This run uses the ASAP7 PDK with modified .lib files. The gates' delay, capacitance and power values were changed, so the results differ from those of the original ASAP7. The other PDK files (.lef, .gds, wire RC) are unchanged.

**config.mk**
```make
export PLATFORM = asap7
export DESIGN_NAME = time_keeper
export DESIGN_NICKNAME = d
export VERILOG_FILES = /design/src/rtl/clock_pkg.sv /design/src/rtl/bcd_counter.sv /design/src/rtl/time_keeper.sv
export SDC_FILE = /design/constraint.sdc
export NUM_CORES = 1
export LEC_CHECK = 0
export BUFFER_PORTS_ARGS = -buffer_cell BUFx2_ASAP7_75t_R
export CAP_MARGIN = 5
export CORE_UTILIZATION = 54
export CORNER = WC
export CTS_BUF_LIST = BUFx16f_ASAP7_75t_R
export CTS_CLUSTER_SIZE = 25
export DETAILED_ROUTE_END_ITERATION = 8
export PLACE_DENSITY = 0.79
export SLEW_MARGIN = 15
export SYNTH_ARGS = -nofsm -noshare
export SYNTH_HDL_FRONTEND = slang
export SYNTH_SLANG_ARGS = --single-unit
export WC_NLDM_LIB_FILES = /design/modified/asap7sc7p5t_AO_RVT_SS_nldm_211120.lib /design/modified/asap7sc7p5t_INVBUF_RVT_SS_nldm_220122.lib /design/modified/asap7sc7p5t_OA_RVT_SS_nldm_211120.lib /design/modified/asap7sc7p5t_SIMPLE_RVT_SS_nldm_211120.lib /design/modified/asap7sc7p5t_SEQ_RVT_SS_nldm_220123.lib
```
**constraint.sdc**
```tcl
# times in ps, capacitances in fF
create_clock -name clk -period 655 [get_ports clk]
set_input_delay 131 -clock clk [delete_from_list [all_inputs] [get_ports clk]]
set_output_delay 131 -clock clk [all_outputs]
set_load 1 [all_outputs]
```
**src/rtl/clock_pkg.sv**
```systemverilog
// -----------------------------------------------------------------------------
// clock_pkg
// Shared definitions for the time-of-day / alarm register bank.
//   mode_t   : synchronised controller mode (run, set minute, set hour, set alarm)
//   bcd2_t   : two-digit packed BCD value {tens, units}
//   BCD_59 / BCD_23 : wrap limits for minutes/seconds and hours
//   bcd_inc  : next BCD value with wrap to 00 at a given limit
// -----------------------------------------------------------------------------
package clock_pkg;

  typedef enum logic [1:0] {
    MODE_RUN       = 2'b00,
    MODE_SET_MIN   = 2'b01,
    MODE_SET_HOUR  = 2'b10,
    MODE_SET_ALARM = 2'b11
  } mode_t;

  typedef logic [7:0] bcd2_t;

  localparam bcd2_t BCD_00 = 8'h00;
  localparam bcd2_t BCD_59 = 8'h59;
  localparam bcd2_t BCD_23 = 8'h23;

  // Increment a two-digit BCD value, returning 00 when the limit is reached.
  function automatic bcd2_t bcd_inc(input bcd2_t v, input bcd2_t max);
    bcd2_t r;
    if (v == max) begin
      r = BCD_00;
    end else if (v[3:0] == 4'd9) begin
      r = {v[7:4] + 4'd1, 4'd0};
    end else begin
      r = {v[7:4], v[3:0] + 4'd1};
    end
    return r;
  endfunction

endpackage

```
**src/rtl/bcd_counter.sv**
```systemverilog
// -----------------------------------------------------------------------------
// bcd_counter
// Two-digit BCD counter that wraps MAX -> 00.
//   clk     in   clock
//   reset_n in   asynchronous active-low reset (q -> 00)
//   inc     in   advance by one this cycle
//   clr     in   force to 00 (wins over inc)
//   q       out  current value
//   carry   out  inc while at MAX (combinational, same cycle as the wrap)
// -----------------------------------------------------------------------------
module bcd_counter
  import clock_pkg::*;
#(
  parameter bcd2_t MAX = BCD_59
) (
  input  logic  clk,
  input  logic  reset_n,
  input  logic  inc,
  input  logic  clr,
  output bcd2_t q,
  output logic  carry
);

  bcd2_t r_q;

  always_ff @(posedge clk or negedge reset_n) begin
    if (!reset_n) begin
      r_q <= BCD_00;
    end else if (clr) begin
      r_q <= BCD_00;
    end else if (inc) begin
      r_q <= bcd_inc(r_q, MAX);
    end
  end

  assign q     = r_q;
  assign carry = inc & (r_q == MAX);

endmodule

```
**src/rtl/time_keeper.sv**
```systemverilog
// -----------------------------------------------------------------------------
// time_keeper
// Time-of-day (hh:mm:ss) and alarm (hh:mm) register bank in BCD, with an
// alarm flag that stays up for ALARM_SECS seconds after a match.
//   clk          in   system clock
//   reset_n      in   asynchronous active-low reset
//   tick_1s      in   one-clock strobe per second (synchronous)
//   mod [1:0]    in   controller mode, asynchronous (synchronised here)
//   adj          in   debounced add key level, asynchronous (synchronised here)
//   sec_bcd      out  seconds 00..59
//   min_bcd      out  minutes 00..59
//   hour_bcd     out  hours 00..23
//   alm_min_bcd  out  alarm minutes 00..59
//   alm_hour_bcd out  alarm hours 00..23
//   alarm_on     out  alarm active flag
// -----------------------------------------------------------------------------
module time_keeper
  import clock_pkg::*;
#(
  parameter int unsigned ALARM_SECS  = 30,
  parameter int unsigned SYNC_STAGES = 2
) (
  input  logic       clk,
  input  logic       reset_n,
  input  logic       tick_1s,
  input  logic [1:0] mod,
  input  logic       adj,
  output logic [7:0] sec_bcd,
  output logic [7:0] min_bcd,
  output logic [7:0] hour_bcd,
  output logic [7:0] alm_min_bcd,
  output logic [7:0] alm_hour_bcd,
  output logic       alarm_on
);

  localparam logic [7:0] ALARM_LOAD = 8'(ALARM_SECS);

  // ---------------------------------------------------------------------------
  // Input synchronisers and adj rising-edge detect
  // ---------------------------------------------------------------------------
  logic [SYNC_STAGES-1:0][1:0] r_mod_sync;
  logic [SYNC_STAGES-1:0]      r_adj_sync;
  logic                        r_adj_prev;

  always_ff @(posedge clk or negedge reset_n) begin
    if (!reset_n) begin
      r_mod_sync <= '0;
      r_adj_sync <= '0;
      r_adj_prev <= 1'b0;
    end else begin
      r_mod_sync <= {r_mod_sync[SYNC_STAGES-2:0], mod};
      r_adj_sync <= {r_adj_sync[SYNC_STAGES-2:0], adj};
      r_adj_prev <= r_adj_sync[SYNC_STAGES-1];
    end
  end

  mode_t w_mode;
  logic  w_adj_p;
  logic  w_run;
  logic  w_set_min;
  logic  w_set_hour;
  logic  w_set_alarm;

  assign w_mode      = mode_t'(r_mod_sync[SYNC_STAGES-1]);
  assign w_adj_p     = r_adj_sync[SYNC_STAGES-1] & ~r_adj_prev;
  assign w_run       = (w_mode == MODE_RUN);
  assign w_set_min   = (w_mode == MODE_SET_MIN);
  assign w_set_hour  = (w_mode == MODE_SET_HOUR);
  assign w_set_alarm = (w_mode == MODE_SET_ALARM);

  // ---------------------------------------------------------------------------
  // Mode steering of the five counters
  // ---------------------------------------------------------------------------
  bcd2_t w_sec_q, w_min_q, w_hour_q, w_alm_min_q, w_alm_hour_q;
  logic  w_sec_carry, w_min_carry, w_hour_carry, w_alm_min_carry, w_alm_hour_carry;
  logic  w_sec_inc, w_min_inc, w_hour_inc, w_alm_min_inc;

  // Seconds are held at 00 while setting minutes; they keep running otherwise.
  assign w_sec_inc = tick_1s & ~w_set_min;
  // While setting minutes the key drives them; their wrap does not reach hours.
  assign w_min_inc = w_set_min ? w_adj_p : w_sec_carry;
  // While setting hours any minute carry is discarded, so a coinciding key
  // press and rollover still advance the hour by exactly one.
  assign w_hour_inc    = w_set_hour ? w_adj_p : (w_min_carry & ~w_set_min);
  assign w_alm_min_inc = w_set_alarm & w_adj_p;

  bcd_counter #(.MAX(BCD_59)) u_sec (
    .clk(clk), .reset_n(reset_n), .inc(w_sec_inc), .clr(w_set_min),
    .q(w_sec_q), .carry(w_sec_carry)
  );

  bcd_counter #(.MAX(BCD_59)) u_min (
    .clk(clk), .reset_n(reset_n), .inc(w_min_inc), .clr(1'b0),
    .q(w_min_q), .carry(w_min_carry)
  );

  bcd_counter #(.MAX(BCD_23)) u_hour (
    .clk(clk), .reset_n(reset_n), .inc(w_hour_inc), .clr(1'b0),
    .q(w_hour_q), .carry(w_hour_carry)
  );

  bcd_counter #(.MAX(BCD_59)) u_alm_min (
    .clk(clk), .reset_n(reset_n), .inc(w_alm_min_inc), .clr(1'b0),
    .q(w_alm_min_q), .carry(w_alm_min_carry)
  );

  bcd_counter #(.MAX(BCD_23)) u_alm_hour (
    .clk(clk), .reset_n(reset_n), .inc(w_alm_min_carry), .clr(1'b0),
    .q(w_alm_hour_q), .carry(w_alm_hour_carry)
  );

  // Hours and alarm hours roll over silently; their carries go nowhere.
  logic w_unused_carry;
  assign w_unused_carry = w_hour_carry | w_alm_hour_carry;

  // ---------------------------------------------------------------------------
  // Alarm match: compare against the time this tick is about to produce, so
  // the flag rises on the same edge that shows hh:mm:00.
  // ---------------------------------------------------------------------------
  bcd2_t w_min_next, w_hour_next;
  logic  w_match;

  assign w_min_next  = w_sec_carry ? bcd_inc(w_min_q, BCD_59) : w_min_q;
  assign w_hour_next = w_min_carry ? bcd_inc(w_hour_q, BCD_23) : w_hour_q;
  assign w_match     = w_run & w_sec_carry
                     & (w_min_next == w_alm_min_q)
                     & (w_hour_next == w_alm_hour_q);

  // ---------------------------------------------------------------------------
  // Alarm flag and down-counter. Counter holds the number of ticks left; the
  // tick that would take it from 1 to 0 drops the flag.
  // ---------------------------------------------------------------------------
  logic       r_alarm_on;
  logic [7:0] r_alm_cnt;
  logic       w_expire;
  logic       w_clear;

  assign w_expire = r_alarm_on & tick_1s & (r_alm_cnt == 8'd1);
  // Any clear source wins over a match in the same cycle.
  assign w_clear  = w_expire | (w_run & w_adj_p) | ~w_run;

  always_ff @(posedge clk or negedge reset_n) begin
    if (!reset_n) begin
      r_alarm_on <= 1'b0;
      r_alm_cnt  <= 8'd0;
    end else if (w_clear) begin
      r_alarm_on <= 1'b0;
      r_alm_cnt  <= 8'd0;
    end else if (w_match) begin
      r_alarm_on <= 1'b1;
      r_alm_cnt  <= ALARM_LOAD;
    end else if (r_alarm_on && tick_1s) begin
      r_alm_cnt  <= r_alm_cnt - 8'd1;
    end
  end

  assign sec_bcd      = w_sec_q;
  assign min_bcd      = w_min_q;
  assign hour_bcd     = w_hour_q;
  assign alm_min_bcd  = w_alm_min_q;
  assign alm_hour_bcd = w_alm_hour_q;
  assign alarm_on     = r_alarm_on;

endmodule

```
**asap7_excerpts/config.mk**
```make
# From asap7/config.mk (excerpt)
# The design's config.mk overrides what is set with ?=.
export DONT_USE_CELLS          = *x1p*_ASAP7* *xp*_ASAP7*
export DONT_USE_CELLS          += SDF* ICG*
export PLACE_DENSITY ?= 0.60
export MIN_ROUTING_LAYER       ?= M2
export MIN_CLK_ROUTING_LAYER   ?= M4
export MAX_ROUTING_LAYER       ?= M7
```
**asap7_excerpts/tech.lef**
```lef
# From asap7/lef/asap7_tech_1x_201209.lef (excerpt)
LAYER M2
  TYPE ROUTING ;
  DIRECTION HORIZONTAL ;
  WIDTH 0.018 ;
  PITCH 0.045 0.036 ;
END M2
LAYER M3
  TYPE ROUTING ;
  DIRECTION VERTICAL ;
  PITCH 0.036 ;
  WIDTH 0.018 ;
END M3
LAYER M4
  TYPE ROUTING ;
  DIRECTION HORIZONTAL ;
  PITCH 0.048 ;
  WIDTH 0.024 ;
END M4
LAYER M5
  TYPE ROUTING ;
  DIRECTION VERTICAL ;
  PITCH 0.048 ;
  WIDTH 0.024 ;
END M5
LAYER M6
  TYPE ROUTING ;
  DIRECTION HORIZONTAL ;
  PITCH 0.064 ;
  WIDTH 0.032 ;
END M6
LAYER M7
  TYPE ROUTING ;
  DIRECTION VERTICAL ;
  PITCH 0.064 ;
  WIDTH 0.032 ;
  TYPE ROUTING ;
  DIRECTION VERTICAL ;
END M7
# From asap7/lef/asap7sc7p5t_28_R_1x_220121a.lef (excerpt)
SITE asap7sc7p5t
  CLASS CORE ;
  SIZE 0.054 BY 0.270 ;
END asap7sc7p5t
```
**asap7_excerpts/setRC.tcl**
```tcl
# From asap7/setRC.tcl (excerpt)
# kohm/um and fF/um, for estimates until the routed wires are extracted.
set_layer_rc -layer M2 -resistance 4.62311E-02 -capacitance 1.84542E-01
set_layer_rc -layer M3 -resistance 3.63251E-02 -capacitance 1.53955E-01
set_layer_rc -layer M4 -resistance 2.03083E-02 -capacitance 1.89434E-01
set_layer_rc -layer M5 -resistance 1.93005E-02 -capacitance 1.71593E-01
set_layer_rc -layer M6 -resistance 1.18619E-02 -capacitance 1.76146E-01
set_layer_rc -layer M7 -resistance 1.25311E-02 -capacitance 1.47030E-01
set_wire_rc -signal -resistance 3.23151E-02 -capacitance 1.73323E-01
set_wire_rc -clock -resistance 5.13971E-02 -capacitance 1.44549E-01
```
**asap7_excerpts/modified/cells.lib**
```liberty
/* modified .lib: these are not the original PDK's values */
/* An excerpt, not the whole library; the values are the modified ones that the flow read. Cells:
   for some kinds of gate, the type with the most total area after synthesis of run 1. It also
   covers part of the worst setup path after layout of run 1. Some of that path's arcs have their
   delay table, with only the index points near the path's slews and loads. Further tables are
   examples, with their first few index points only. All files have the units and conditions of the
   first. Everything else is left out. */
/* /design/modified/asap7sc7p5t_AO_RVT_SS_nldm_211120.lib (modified) */
library (asap7sc7p5t_AO_RVT_SS_nldm_211120) {
  delay_model : table_lookup;
  capacitive_load_unit (1,ff);
  leakage_power_unit : "1pW";
  time_unit : "1ps";
  voltage_unit : "1V";
  input_threshold_pct_fall : 50;
  input_threshold_pct_rise : 50;
  nom_voltage : 0.63;
  output_threshold_pct_fall : 50;
  output_threshold_pct_rise : 50;
  slew_lower_threshold_pct_fall : 10;
  slew_lower_threshold_pct_rise : 10;
  slew_upper_threshold_pct_fall : 90;
  slew_upper_threshold_pct_rise : 90;
  lu_table_template (delay_template_7x7_x1) {
    variable_1 : input_net_transition;
    variable_2 : total_output_net_capacitance;
  }
  cell (AO21x1_ASAP7_75t_R) {
    area : 0.08748;
    leakage_power () {
      value : 1675.35;
    }
    pin (Y) {
      direction : output;
      function : "(A1 * A2) + (B)";
    }
    pin (A1) {
      direction : input;
      capacitance : 0.601972;
    }
    pin (A2) {
      direction : input;
      capacitance : 0.618055;
    }
    pin (B) {
      direction : input;
      capacitance : 0.619095;
    }
  }
  cell (AOI211x1_ASAP7_75t_R) {
    area : 0.17496;
    pin (Y) {
      direction : output;
      function : "(!A1 * !B * !C) + (!A2 * !B * !C)";
      timing () {
        related_pin : "A1";
        timing_sense : negative_unate;
        timing_type : combinational;
        cell_fall (delay_template_7x7_x1) {
          index_1 ("20, 40, 80");
          index_2 ("0.72, 1.44");
          values ( \
            "22.0036, 27.976", \
            "26.7272, 32.8865", \
            "34.3406, 41.6596" \
          );
        }
      }
    }
    pin (A1) {
      direction : input;
      capacitance : 0.890055;
    }
    pin (A2) {
      direction : input;
      capacitance : 0.986149;
    }
    pin (B) {
      direction : input;
      capacitance : 0.959536;
    }
    pin (C) {
      direction : input;
      capacitance : 1.05816;
    }
  }
}
/* /design/modified/asap7sc7p5t_INVBUF_RVT_SS_nldm_220122.lib (modified) */
library (asap7sc7p5t_INVBUF_RVT_SS_nldm_211120) {
  lu_table_template (delay_template_7x7_x1) {
    variable_1 : input_net_transition;
    variable_2 : total_output_net_capacitance;
  }
  cell (BUFx2_ASAP7_75t_R) {
    area : 0.0729;
    leakage_power () {
      value : 1791.61;
    }
    pin (Y) {
      direction : output;
      function : "A";
      timing () {
        related_pin : "A";
        timing_sense : positive_unate;
        timing_type : combinational;
        cell_rise (delay_template_7x7_x1) {
          index_1 ("5, 10");
          index_2 ("1.44, 2.88");
          values ( \
            "21.4782, 26.1402", \
            "23.1477, 27.8305" \
          );
        }
      }
    }
    pin (A) {
      direction : input;
      capacitance : 0.73949;
    }
  }
  cell (INVx1_ASAP7_75t_R) {
    area : 0.04374;
    leakage_power () {
      value : 622.299;
    }
    pin (Y) {
      direction : output;
      function : "!A";
    }
    pin (A) {
      direction : input;
      capacitance : 0.700307;
    }
  }
  cell (INVx2_ASAP7_75t_R) {
    area : 0.05832;
    pin (Y) {
      direction : output;
      function : "!A";
      timing () {
        related_pin : "A";
        timing_sense : negative_unate;
        timing_type : combinational;
        cell_rise (delay_template_7x7_x1) {
          index_1 ("80, 160");
          index_2 ("2.88, 5.76, 11.52");
          values ( \
            "31.0172, 43.7018, 62.2431", \
            "41.0459, 58.6996, 84.8238" \
          );
        }
      }
    }
    pin (A) {
      direction : input;
      capacitance : 1.34233;
    }
  }
}
/* /design/modified/asap7sc7p5t_OA_RVT_SS_nldm_211120.lib (modified) */
library (asap7sc7p5t_OA_RVT_SS_nldm_211120) {
  lu_table_template (delay_template_7x7_x1) {
    variable_1 : input_net_transition;
    variable_2 : total_output_net_capacitance;
  }
  power_lut_template (power_template_7x7_x1) {
    variable_1 : input_transition_time;
    variable_2 : total_output_net_capacitance;
  }
  cell (OA211x2_ASAP7_75t_R) {
    area : 0.11664;
    pin (Y) {
      direction : output;
      function : "(A1 * B * C) + (A2 * B * C)";
      timing () {
        related_pin : "A1";
        timing_sense : positive_unate;
        timing_type : combinational;
        cell_fall (delay_template_7x7_x1) {
          index_1 ("40, 80, 160");
          index_2 ("1.44, 2.88, 5.76");
          values ( \
            "39.8203, 44.0919, 50.8838", \
            "46.1761, 50.4888, 57.3165", \
            "55.8064, 60.3941, 67.5748" \
          );
        }
      }
    }
    pin (A1) {
      direction : input;
      capacitance : 0.447993;
    }
    pin (A2) {
      direction : input;
      capacitance : 0.476589;
    }
    pin (B) {
      direction : input;
      capacitance : 0.361293;
    }
    pin (C) {
      direction : input;
      capacitance : 0.371404;
    }
  }
  cell (OA21x2_ASAP7_75t_R) {
    area : 0.10206;
    leakage_power () {
      value : 3044.73;
    }
    pin (Y) {
      direction : output;
      function : "(A1 * B) + (A2 * B)";
      internal_power () {
        related_pin : "B";
        when : "(!A1 * A2)";
        rise_power (power_template_7x7_x1) {
          index_1 ("5, 10, 20");
          index_2 ("1.44, 2.88");
          values ( \
            "0.0991109, 0.103465", \
            "0.0977242, 0.101925", \
            "0.095382, 0.0991858" \
          );
        }
      }
    }
    pin (A1) {
      direction : input;
      capacitance : 0.507875;
    }
    pin (A2) {
      direction : input;
      capacitance : 0.537495;
    }
    pin (B) {
      direction : input;
      capacitance : 0.526292;
    }
  }
}
/* /design/modified/asap7sc7p5t_SIMPLE_RVT_SS_nldm_211120.lib (modified) */
library (asap7sc7p5t_SIMPLE_RVT_SS_nldm_211120) {
  lu_table_template (delay_template_7x7_x1) {
    variable_1 : input_net_transition;
    variable_2 : total_output_net_capacitance;
  }
  power_lut_template (power_template_7x7_x1) {
    variable_1 : input_transition_time;
    variable_2 : total_output_net_capacitance;
  }
  cell (AND2x2_ASAP7_75t_R) {
    area : 0.08748;
    pin (Y) {
      direction : output;
      function : "(A * B)";
      timing () {
        related_pin : "B";
        timing_sense : positive_unate;
        timing_type : combinational;
        cell_rise (delay_template_7x7_x1) {
          index_1 ("10, 20, 40");
          index_2 ("2.88, 5.76");
          values ( \
            "36.384, 46.6636", \
            "39.6848, 50.0003", \
            "46.1418, 56.4347" \
          );
        }
      }
    }
    pin (A) {
      direction : input;
      capacitance : 0.55042;
    }
    pin (B) {
      direction : input;
      capacitance : 0.603177;
    }
  }
  cell (AND3x1_ASAP7_75t_R) {
    area : 0.08748;
    leakage_power () {
      value : 1553.03;
    }
    pin (Y) {
      direction : output;
      function : "(A * B * C)";
    }
    pin (A) {
      direction : input;
      capacitance : 0.674862;
    }
    pin (B) {
      direction : input;
      capacitance : 0.628694;
    }
    pin (C) {
      direction : input;
      capacitance : 0.627722;
    }
  }
  cell (NAND2x1_ASAP7_75t_R) {
    area : 0.08748;
    leakage_power () {
      value : 775.124;
    }
    pin (Y) {
      direction : output;
      function : "(!A) + (!B)";
      timing () {
        related_pin : "A";
        timing_sense : negative_unate;
        timing_type : combinational;
        cell_rise (delay_template_7x7_x1) {
          index_1 ("5, 10, 20");
          index_2 ("0.72, 1.44, 2.88");
          values ( \
            "10.5673, 13.9181, 20.4784", \
            "11.7281, 15.1076, 21.6952", \
            "14.2255, 17.5846, 24.1723" \
          );
        }
      }
    }
    pin (A) {
      direction : input;
      capacitance : 1.29486;
    }
    pin (B) {
      direction : input;
      capacitance : 1.29422;
    }
  }
  cell (NOR2x1_ASAP7_75t_R) {
    area : 0.08748;
    leakage_power () {
      value : 1082.02;
    }
    pin (Y) {
      direction : output;
      function : "(!A * !B)";
      timing () {
        related_pin : "A";
        timing_sense : negative_unate;
        timing_type : combinational;
        cell_rise (delay_template_7x7_x1) {
          index_1 ("5, 10");
          index_2 ("0.72, 1.44");
          values ( \
            "10.1796, 13.5742", \
            "11.3711, 14.7908" \
          );
        }
      }
    }
    pin (A) {
      direction : input;
      capacitance : 1.04363;
    }
    pin (B) {
      direction : input;
      capacitance : 1.06078;
    }
  }
  cell (OR3x1_ASAP7_75t_R) {
    area : 0.08748;
    leakage_power () {
      value : 1634.37;
    }
    pin (Y) {
      direction : output;
      function : "(A) + (B) + (C)";
    }
    pin (A) {
      direction : input;
      capacitance : 0.680982;
    }
    pin (B) {
      direction : input;
      capacitance : 0.63352;
    }
    pin (C) {
      direction : input;
      capacitance : 0.634166;
    }
  }
  cell (OR4x1_ASAP7_75t_R) {
    area : 0.10206;
    pin (Y) {
      direction : output;
      function : "(A) + (B) + (C) + (D)";
      timing () {
        related_pin : "A";
        timing_sense : positive_unate;
        timing_type : combinational;
        cell_fall (delay_template_7x7_x1) {
          index_1 ("20, 40");
          index_2 ("1.44, 2.88, 5.76");
          values ( \
            "62.7809, 73.5946, 91.5154", \
            "67.9802, 78.7727, 96.6659" \
          );
        }
      }
    }
    pin (A) {
      direction : input;
      capacitance : 0.686945;
    }
    pin (B) {
      direction : input;
      capacitance : 0.632251;
    }
    pin (C) {
      direction : input;
      capacitance : 0.627258;
    }
    pin (D) {
      direction : input;
      capacitance : 0.650933;
    }
  }
  cell (OR5x2_ASAP7_75t_R) {
    area : 0.13122;
    pin (Y) {
      direction : output;
      function : "(A) + (B) + (C) + (D) + (E)";
      timing () {
        related_pin : "D";
        timing_sense : positive_unate;
        timing_type : combinational;
        cell_fall (delay_template_7x7_x1) {
          index_1 ("20, 40, 80");
          index_2 ("2.88, 5.76");
          values ( \
            "103.591, 117.086", \
            "107.125, 120.602", \
            "113.285, 126.783" \
          );
        }
      }
    }
    pin (A) {
      direction : input;
      capacitance : 0.598149;
    }
    pin (B) {
      direction : input;
      capacitance : 0.535771;
    }
    pin (C) {
      direction : input;
      capacitance : 0.533722;
    }
    pin (D) {
      direction : input;
      capacitance : 0.536629;
    }
    pin (E) {
      direction : input;
      capacitance : 0.583446;
    }
  }
  cell (TIEHIx1_ASAP7_75t_R) {
    area : 0.04374;
    leakage_power () {
      value : 1.27523;
    }
    pin (H) {
      direction : output;
      function : "1";
    }
  }
  cell (XNOR2x2_ASAP7_75t_R) {
    area : 0.16038;
    leakage_power () {
      value : 4231.15;
    }
    pin (Y) {
      direction : output;
      function : "(A * B) + (!A * !B)";
      timing () {
        related_pin : "A";
        timing_sense : positive_unate;
        timing_type : combinational;
        when : "B";
        cell_rise (delay_template_7x7_x1) {
          index_1 ("5, 10, 20");
          index_2 ("1.44, 2.88, 5.76");
          values ( \
            "29.3256, 34.7376, 44.0887", \
            "30.5426, 35.9566, 45.3085", \
            "32.9413, 38.3453, 47.7002" \
          );
        }
      }
      internal_power () {
        related_pin : "B";
        when : "!A";
        rise_power (power_template_7x7_x1) {
          index_1 ("5, 10, 20");
          index_2 ("1.44, 2.88, 5.76");
          values ( \
            "0.474428, 0.481196, 0.487749", \
            "0.470086, 0.476712, 0.48329", \
            "0.465804, 0.472469, 0.479079" \
          );
        }
      }
    }
    pin (A) {
      direction : input;
      capacitance : 1.05556;
    }
    pin (B) {
      direction : input;
      capacitance : 1.00479;
    }
  }
}
/* /design/modified/asap7sc7p5t_SEQ_RVT_SS_nldm_220123.lib (modified) */
library (asap7sc7p5t_SEQ_RVT_SS_nldm_220123) {
  lu_table_template (delay_template_7x7) {
    variable_1 : input_net_transition;
    variable_2 : total_output_net_capacitance;
  }
  power_lut_template (passive_power_template_7x1) {
    variable_1 : input_transition_time;
  }
  cell (DFFASRHQNx1_ASAP7_75t_R) {
    area : 0.37908;
    leakage_power () {
      value : 3003.29;
    }
    pin (QN) {
      direction : output;
      function : "IQN";
      timing () {
        related_pin : "CLK";
        timing_sense : non_unate;
        timing_type : rising_edge;
        cell_fall (delay_template_7x7) {
          index_1 ("10, 20, 40");
          index_2 ("1.44, 2.88, 5.76");
          values ( \
            "95.2137, 109.98, 131.337", \
            "99.0389, 113.81, 135.177", \
            "106.219, 121.001, 142.353" \
          );
        }
      }
    }
    pin (CLK) {
      direction : input;
      capacitance : 0.620594;
      internal_power () {
        when : "(!D * !RESETN * !SETN * !QN)";
        rise_power (passive_power_template_7x1) {
          index_1 ("5, 10, 20");
          values ( \
            "0.169814, 0.168557, 0.166565" \
          );
        }
      }
    }
    pin (D) {
      direction : input;
      capacitance : 0.75477;
    }
    pin (RESETN) {
      direction : input;
      capacitance : 1.00676;
    }
    pin (SETN) {
      direction : input;
      capacitance : 1.46777;
    }
    ff (IQN,IQNN) {
      clear : "!SETN";
      clocked_on : "CLK";
      next_state : "!D";
      preset : "!RESETN";
    }
  }
}
```
Results with the modified .lib:
# Cells and area after synthesis of run 1, for the excerpt's cell types
# lib_cell count area_um2
set synth_cell_usage {}
lappend synth_cell_usage {DFFASRHQNx1 56 21.228}
lappend synth_cell_usage {XNOR2x2 39 6.255}
lappend synth_cell_usage {OA21x2 27 2.756}
lappend synth_cell_usage {AND3x1 31 2.712}
lappend synth_cell_usage {NAND2x1 27 2.362}
lappend synth_cell_usage {AO21x1 25 2.187}
lappend synth_cell_usage {INVx1 46 2.012}
lappend synth_cell_usage {OR3x1 21 1.837}
lappend synth_cell_usage {AND2x2 17 1.487}
lappend synth_cell_usage {OR4x1 10 1.021}
lappend synth_cell_usage {NOR2x1 8 0.700}
lappend synth_cell_usage {OA211x2 5 0.583}
lappend synth_cell_usage {INVx2 7 0.408}
lappend synth_cell_usage {BUFx2 5 0.364}
lappend synth_cell_usage {AOI211x1 2 0.350}
lappend synth_cell_usage {TIEHIx1 1 0.044}
lappend synth_cell_usage {{other types (25)} 79 10.016}
lappend synth_cell_usage {total 406 56.323}

# Slew, load and delay along the final worst setup path of run 1
# With extracted wires. A load is pins plus wire; the timer also models wire resistance, so a delay can differ from the table's value at that load.
dict set report layout_path_start {
  path_type {flip-flop to flip-flop}
  launch_clock_arrival_ps 55.2
}
# lib_cell pins edge_in_out input_wire_delay_ps input_transition_ps output_load_fF cell_delay_ps t_out_ps
set layout_path_arcs {}
lappend layout_path_arcs {DFFASRHQNx1 {CLK -> QN} {rise -> fall} 0.0 19.0 4.53 125.5 180.7}
lappend layout_path_arcs {INVx2 {A -> Y} {fall -> rise} 0.3 82.2 3.77 35.1 216.1}
lappend layout_path_arcs {AND5x1 {D -> Y} {rise -> rise} 0.4 44.0 4.49 92.7 309.2}
lappend layout_path_arcs {AND2x4 {A -> Y} {rise -> rise} 0.6 82.3 5.57 50.4 360.2}
lappend layout_path_arcs {AND2x2 {B -> Y} {rise -> rise} 0.3 30.2 4.90 50.0 410.5}
lappend layout_path_arcs {AOI211x1 {A1 -> Y} {rise -> fall} 0.3 45.1 0.84 28.8 439.5}
lappend layout_path_arcs {OR4x1 {A -> Y} {fall -> fall} 0.1 35.9 1.68 68.6 508.2}
lappend layout_path_arcs {OR5x2 {D -> Y} {fall -> fall} 0.3 35.2 3.83 110.6 619.0}
lappend layout_path_arcs {OA211x2 {A1 -> Y} {fall -> fall} 0.3 50.3 0.66 39.1 658.5}
lappend layout_path_arcs {AO21x2 {A2 -> Y} {fall -> fall} 0.0 14.2 0.80 33.0 691.5}
dict set report layout_capture {
  t_arrival_ps 691.6
  required_ps 700.2
  slack_ps 8.7
}

Results with the modified .lib:
==> flow_summary.toml, run 1 <==
[drt]
drtAntennaViolNets = 0
route.m3.wl_um = 587
drt_iter0_drc = 83
wl_m2_um = 394
wire_per_inst_um = 1.84
dr.pass1.iters = 4
num_vias = 4357
drc = 0
wl_mm = 1.13
via_per_inst = 7.08
top_layer_used = "M5"
m4_length_um = 115

[sta]
finalCritPeriodShare = 0.987
rsz0062_at_grt = "false"
fmax_mhz = 1550
setup_violations = 0
clock_skew_ps = 4.95
slew_headroom = 0.281
slew_violations = 0
fin_crit_ps = 646
hold_slack_ps = 71.1
hold_violations = 0
tightestPinTransition_ps = 230

[layout]
stdcell_count = 615
n_fill_cell = 526
antennaDiodeCount = 0
final_cell_mix = "BUFx2, DFFASRHQNx1, TIEHIx1"
final-seq-area_um2 = 21.2
nets = 548
drive_gt1_frac = 0.396
multiInputGateArea_um2 = 31.6
area_delta_synth_final_pct = 20.6
layout_commonest_cell = "BUFx2"
stdcell_area_um2 = 67.9
postLayoutCoreUtil = 0.669

[placement]
dpl-instance-area_um2 = 66.0
dpl.hpwl_um = 873
port_buffers = 46
place_congestion = 0.587
post-place-cells = 607

[min_path]
whs_path_depth = 1
hold_path_class = "reg -> reg"

[cts]
path_clk_slew_ps = 19
cts_sinks = 56
hold_buffers = 0
clk_latency_ps = 56
cts_buffers = 5
cts_tree = "built"
clk_path_buf_depth = 2
root_buffer = "BUFx16f"
cts_max_level = 2

[floorplanning]
coreArea_um2 = 101
initial_utilization = 0.555
io_pins = 47
die_w_um = 12.2
die_h_um = 12.2
row_count = 37
die_area_um2 = 149

[global_route]
grt_max_degree = 43
grt.overflow.total = 0
grt_usage = 0.0923
grt_pass1_vias = 3899
grt_pass1_wl_mm = 1.82

[synthesis]
ys_seq_area_frac = 0.377
synth-simple-area-share = 0.263
ys_types = 41
synth-seq-cells = 56
yosys_most_used_dff = "DFFASRHQNx1"
yosys.area.top_type = "DFFASRHQNx1"
netlist_area_um2 = 56.3
synthDominantCellAreaShare = 0.377
synthTopCellsByArea = "DFFASRHQNx1, XNOR2x2, OA21x2"
synth_warnings = 1
synth-xor-area-share = 0.122
synth_fa_ha_area_frac = 0
synth_comb_area_leader = "simple AND/OR/NAND/NOR gates"
syn_area_per_cell_um2 = 0.139
syn_inst = 406
synth-compound-area-share = 0.173
synthArstFlopShare = 1.00

[pwr]
power_density_nw_per_um2 = 4950
irDropWorstVdd_mv = 2.45
power_leakage_nw = 809

[run]
cap_violations = 0

[setup_path]
reg2regPathDepth = 9
arrival_ps = 692
start_kind = "flip-flop"
path_depth = 9
critPathSlowestCell = "DFFASRHQNx1"
critical_path.top_delay_family = "simple AND/OR/NAND/NOR gates"
worstSetupPathType = "reg -> reg"
cp_max_fo = 7
cp.required_ps = 700
crit_buf_inv = 1
crit_chain = "INVx2 -> AND5x1 -> AND2x4 -> AND2x2 -> AOI211x1 -> OR4x1 -> OR5x2 -> OA211x2 -> AO21x2"
slowest_delay_ps = 126
end_kind = "flip-flop"

[run_status]
status = "finished, final reports clean"
-- flip-flops by register name (all words and copies together) (netlist names) --
register      flops
u_alm_min.q       8
u_hour.q          8
r_alm_cnt         8
w_mode            2
u_min.q           8
u_sec.q           8
r_adj_prev        1
r_mod_sync        2
r_adj_sync        2
u_alm_hour.q      8
alarm_on          1
-- cells in the mapped netlist (2+ instances only) --
cell type	number
AND2x2	17
AND2x4	4
AND3x1	31
AND4x1	15
AND4x2	4
AND5x1	5
AO21x1	25
AO22x1	2
AO31x2	3
AOI211x1	2
AOI21x1	5
BUFx2	5
BUFx3	3
DFFASRHQNx1	56
INVx1	46
INVx2	7
INVx3	2
NAND2x1	27
NOR2x1	8
OA211x2	5
OA21x2	27
OA31x2	3
OAI21x1	6
OR2x2	4
OR3x1	21
OR4x1	10
OR5x1	8
XNOR2x2	39
XOR2x2	4
-- per-stage QoR --
step	TNS, ps	worst slack (ps)	power [W]
finish	0	8.65	0.000336
global route	0	2.27	0.000348
global placement	-10.3	-3.31	0.000251
CTS	0	2.97	0.000336
detailed placement	-45.6	-8.38	0.000252
floorplan	0	7.14	0.000211
-- layout make-up --
type / count / area share
multi-input combinational: 285 / 0.465
sequential: 56 / 0.313
timing repair buffer: 82 / 0.0895
inverter: 56 / 0.0399
tie: 56 / 0.0361
tap: 74 / 0.0318
clock buffer: 5 / 0.0236
clock inverter: 1 / 0.00129
-- cells by family (layout without fill, tap and decap cells) --
logic type	after synthesis	after routing
flops	56	56
xor+xnor	43	43
buf+inv	65	144
other cells	1	56
simple gates	156	157
compound gates	85	85
-- per-layer routing --
metal,vias up,track usage
M1,1630,-
M2,2384,0.206
M3,302,0.195
M4,41,0.0251
M5,0,0.0229
M6,0,0
M7,-,0
-- repair_timing --
item	in CTS	in global routing
endpoints found under the setup margin	9	8
resized for setup	1	0
gates cloned	0	1
pin swaps	0	1
setup buffers	1	0
-- worst paths after layout --
path	start	endpoint	slack, ps
min in group asynchronous	reset_n	u_sec.q[2]	107
hold reg to reg	r_adj_sync[0]	r_adj_sync[1]	71
max in group asynchronous	reset_n	r_alm_cnt[2]	375
hold / removal	r_adj_sync[0]	r_adj_sync[1]	71
setup reg to reg	u_min.q[3]	r_alm_cnt[2]	9
setup / recovery	u_min.q[3]	r_alm_cnt[2]	9
-- power breakdown --
group | internal, W | switching [W] | total (W) | leakage, nW
Combinational | 0.0000845 | 0.0000891 | 0.000174 | 683
Clock | 0.0000467 | 0.0000363 | 0.0000831 | 34.8
Sequential | 0.0000628 | 0.0000159 | 0.0000788 | 91.2
No activity file was read; power rests on OpenSTA's default activity.
==> inputs of run 2 (changes only) <==
Settings changed: PLACE_DENSITY 0.79 to unset, PLACE_DENSITY_LB_ADDON set to 0.15.
Clock period 655 ps to 560 ps, I/O delays scaled along.
Results with the modified .lib:
==> flow_summary.toml, run 2 (synthesis results as in run 1) <==
[setup_path]
worstSetupPathType = "reg -> reg"
slowest_delay_ps = 118
critPathSlowestCell = "DFFASRHQNx1"
crit_chain = "INVx3 -> OR5x1 -> OR5x1 -> OA21x2 -> OA22x2 -> XNOR2x2 -> OR5x1 -> BUFx3 -> OA211x2 -> AO21x2"
cp_max_fo = 9
arrival_ps = 667
cp.required_ps = 608
start_kind = "flip-flop"
cp_common_cell = "OR5x1"
end_kind = "flip-flop"

[sta]
fmax_mhz = 1610
hold_violations = 0
tns_ps = -529
slew_violations = 0
fin_crit_ps = 620
clock_skew_ps = 5.60
finalCritPeriodShare = 1.11
setup_slack_ps = -59.6
rsz0062_at_grt = "true"
setup_violations = 15
slew_headroom = 0.626
tightestPinTransition_ps = 120

[drt]
wl_mm = 1.19
via_per_inst = 6.65
drt_iter0_drc = 85
dr.pass1.iters = 4
wire_per_inst_um = 1.74
drtAntennaViolNets = 0
drc = 0
num_vias = 4529

[layout]
antennaDiodeCount = 0
area_delta_synth_final_pct = 30.7
drive_gt1_frac = 0.466
final_cell_mix = "BUFx2, DFFASRHQNx1, TIEHIx1"
layout_commonest_cell = "BUFx2"
nets = 612
postLayoutCoreUtil = 0.726

[min_path]
hold_path_class = "in -> async"

[pwr]
irDropWorstVdd_mv = 3.11
power_leakage_nw = 936
power_density_nw_per_um2 = 5730

[placement]
dpl.hpwl_um = 947
place_congestion = 0.587
port_buffers = 46

[global_route]
grt.overflow.total = 0
grt_max_degree = 47
grt_pass1_vias = 4288
grt_usage = 0.0987
grt_pass1_wl_mm = 1.95

[run_status]
status = "finished, violations left"
failed_checks = "setup timing"

[floorplanning]
initial_utilization = 0.555
die_h_um = 12.2
die_area_um2 = 149
die_w_um = 12.2
io_pins = 47
coreArea_um2 = 101
row_count = 37

[cts]
root_buffer = "BUFx16f"
cts_tree = "built"
clk_path_buf_depth = 2
clk_latency_ps = 56
cts_sinks = 56
cts_buffers = 5
path_clk_slew_ps = 20
cts_max_level = 2

[run]
cap_violations = 0
==> run 2: path summary, 6_finish.rpt <==
path / from / to / slack [ps] / depth (start not counted)
worst max-delay path: u_min.q[1] / r_alm_cnt[2] / -60 / 10
worst min-delay path: reset_n / u_sec.q[7] / 52 / 1
worst max register to register: u_min.q[1] / r_alm_cnt[2] / -60 / 10
worst min register to register: r_mod_sync[1] / w_mode[1] / 71 / 1
max in group asynchronous: reset_n / u_hour.q[6] / 369 / 3
min in group clk: mod[0] / r_mod_sync[0] / 55 / 1
==> run 2: cell type report <==
class | count | area (µm²)
inverters | 56 | 2.76
repair buffers | 147 | 11.5
fillers | 571 | 27.8
clock buffers | 5 | 1.60
tie cells | 56 | 2.45
clock inverters | 3 | 0.146
multi-input cells | 284 | 31.8
flip-flops and latches | 56 | 21.2
well taps | 74 | 2.16
==> run 2: what timing repair did <==
item                       in CTS  in global routing
pin swaps                      14                 10
hold buffers                    0                  0
setup buffers                   6                  4
setup endpoints to repair      18                 20
gates resized for setup         4                  9
==> run 2: layer usage <==
metal	GRT usage	part of all wire	wire, µm	vias to the layer above
M5	0.0240	0.031	37	0
M1	-	-	-	1756
M4	0.0211	0.082	98	44
M6	0	0	0	0
M2	0.206	0.35	411	2497
M3	0.225	0.54	640	232
M7	0	0	0	-
==> run 2: worst max-delay path: cells and delay by family, from the launching register on <==
family / cells / cell delay (ps)
AND/OR/NAND/NOR: 3 / 275
AO/OA/AOI/OAI: 4 / 124
flip-flops: 1 / 118
XOR/XNOR: 1 / 35
buffers and inverters: 2 / 57
==> run 2: per-stage QoR <==
step                hold slack [ps]  cells  power, W  instance area, µm²  setup slack [ps]
floorplan                      70.7    461  0.000248                58.9             -69.8
global placement               71.0    661  0.000319                70.3             -50.8
detailed placement             72.0    661  0.000321                70.3             -59.1
CTS                            53.3    675  0.000421                72.6             -56.4
global route                   49.1    681  0.000437                73.6             -72.7
finish                         51.7    681  0.000422                73.6             -59.6
==> run 2: where the power goes <==
group	leakage (nW)	total [W]	switching (W)	internal [W]
sequential	91.2	0.0000881	0.0000147	0.0000733
combinational	810	0.000236	0.000117	0.000118
clock	34.8	0.0000979	0.0000430	0.0000549
total	936	0.000422	0.000175	0.000246
==> inputs of run 3 (changes only) <==
Settings changed: CELL_PAD_IN_SITES_DETAIL_PLACEMENT set to 0, CELL_PAD_IN_SITES_GLOBAL_PLACEMENT set to 1, CORE_UTILIZATION 54 to 43.
Results with the modified .lib:
==> flow_summary.toml, run 3 (synthesis results as in run 1) <==
[sta]
tightestPinTransition_ps = 229
tns_ps = -649
slew_violations = 0
setup_violations = 18
rsz0062_at_grt = "true"
fin_crit_ps = 624
clock_skew_ps = 4.81
slew_headroom = 0.284
finalCritPeriodShare = 1.11
fmax_mhz = 1600
setup_slack_ps = -64.3
hold_violations = 0

[floorplanning]
die_h_um = 13.4
row_count = 42
coreArea_um2 = 129
die_w_um = 13.4
io_pins = 47
initial_utilization = 0.436
die_area_um2 = 181

[setup_path]
cp_max_fo = 9
worstSetupPathType = "reg -> reg"
cp-startpoint = "u_min.q[0]"
cp.required_ps = 606
ff2ff_setup_slack_ps = -64
timing.rr.start = "u_min.q[0]"
reg2regPathDepth = 10
start_kind = "flip-flop"
arrival_ps = 671
end_kind = "flip-flop"
r2r_end = "r_alm_cnt[2]"

[global_route]
grt_max_degree = 42
grt_pass1_vias = 4239
grt_usage = 0.0841
grt_pass1_wl_mm = 1.96
grt.overflow.total = 0

[run_status]
failed_checks = "setup timing"
status = "finished, violations left"

[min_path]
hold-path-endpoint = "r_mod_sync[1]"
hp-start = "mod[1]"
hold_path_class = "in -> reg"
whs_path_depth = 1

[layout]
layout_commonest_cell = "BUFx2"
postLayoutCoreUtil = 0.563
nets = 605
final_cell_mix = "BUFx2, DFFASRHQNx1, TIEHIx1"
n_fill_cell = 756
antennaDiodeCount = 0
area_delta_synth_final_pct = 29.2
drive_gt1_frac = 0.461
stdcell_area_um2 = 72.8

[drt]
wl_mm = 1.20
dr.pass1.iters = 4
drtAntennaViolNets = 0
drc = 0
via_per_inst = 6.57
wire_per_inst_um = 1.76
num_vias = 4486
drt_iter0_drc = 61

[cts]
clk_path_buf_depth = 2
cts_sinks = 56
clk_latency_ps = 56
cts_buffers = 5
cts_max_level = 2
cts_tree = "built"
hold_buffers = 0
path_clk_slew_ps = 19
root_buffer = "BUFx16f"

[placement]
dpl-instance-area_um2 = 70.6
port_buffers = 46
place_congestion = 0.547
dpl.hpwl_um = 970

[pwr]
finalPower_w = 0.000420
power_density_nw_per_um2 = 5770
irDropWorstVdd_mv = 2.98
power_leakage_nw = 904

[run]
cap_violations = 0
-- run 3: routing by layer --
layer	up-vias	part of all wire	GRT usage	wire [µm]
M1	1741	-	-	-
M2	2499	0.38	0.181	461
M3	205	0.52	0.183	627
M4	41	0.067	0.0209	81
M5	0	0.027	0.0216	32
M6	0	0	0	0
M7	-	0	0	0
-- run 3: layout make-up --
cell class | count | area (µm²) | share of cell area
clock buffers | 5 | 1.60 | 0.0220
clock inverters | 2 | 0.117 | 0.00160
inverters | 56 | 2.73 | 0.0375
multi-input cells | 284 | 31.7 | 0.436
flip-flops and latches | 56 | 21.2 | 0.292
well taps | 84 | 2.45 | 0.0337
tie cells | 56 | 2.45 | 0.0337
repair buffers | 140 | 10.5 | 0.144
-- run 3: what timing repair did --
item	in CTS	in global routing
pin swaps	3	0
setup endpoints to repair	19	20
resized for setup	2	2
gates cloned	0	0
setup buffers	5	0
-- run 3: worst max path at each step --
stage	slack, ps	depth (start not counted)	to
after floorplan	-70	10	r_alm_cnt[2]
after global placement	-60	10	r_alm_cnt[2]
after detailed placement	-60	10	r_alm_cnt[2]
after CTS	-64	10	r_alm_cnt[2]
after global routing	-77	10	r_alm_cnt[0]
final	-64	10	r_alm_cnt[2]
-- run 3: worst max-delay path: stages, from the launching register on --
cell	delay, ps
DFFASRHQNx1	126
INVx2	28
AND4x2	57
AND5x1	63
XNOR2x2	51
AO21x1	31
OR5x1	78
OR5x1	70
BUFx3	40
OA211x2	36
AO21x2	33
-- run 3: where the power goes --
part | switching [W] | leakage (nW) | internal (W)
Combinational | 0.000116 | 778 | 0.000116
Clock | 0.0000439 | 34.8 | 0.0000548
Sequential | 0.0000146 | 91.2 | 0.0000734
-- run 3: metrics by stage --
step                hold slack [ps]  worst slack, ps  cells
floorplan                      70.7            -69.8    461
detailed placement             72.0            -60.1    671
global placement               70.8            -60.1    671
finish                         53.7            -64.3    683
CTS                            52.9            -63.9    683
global route                   52.4            -76.9    683
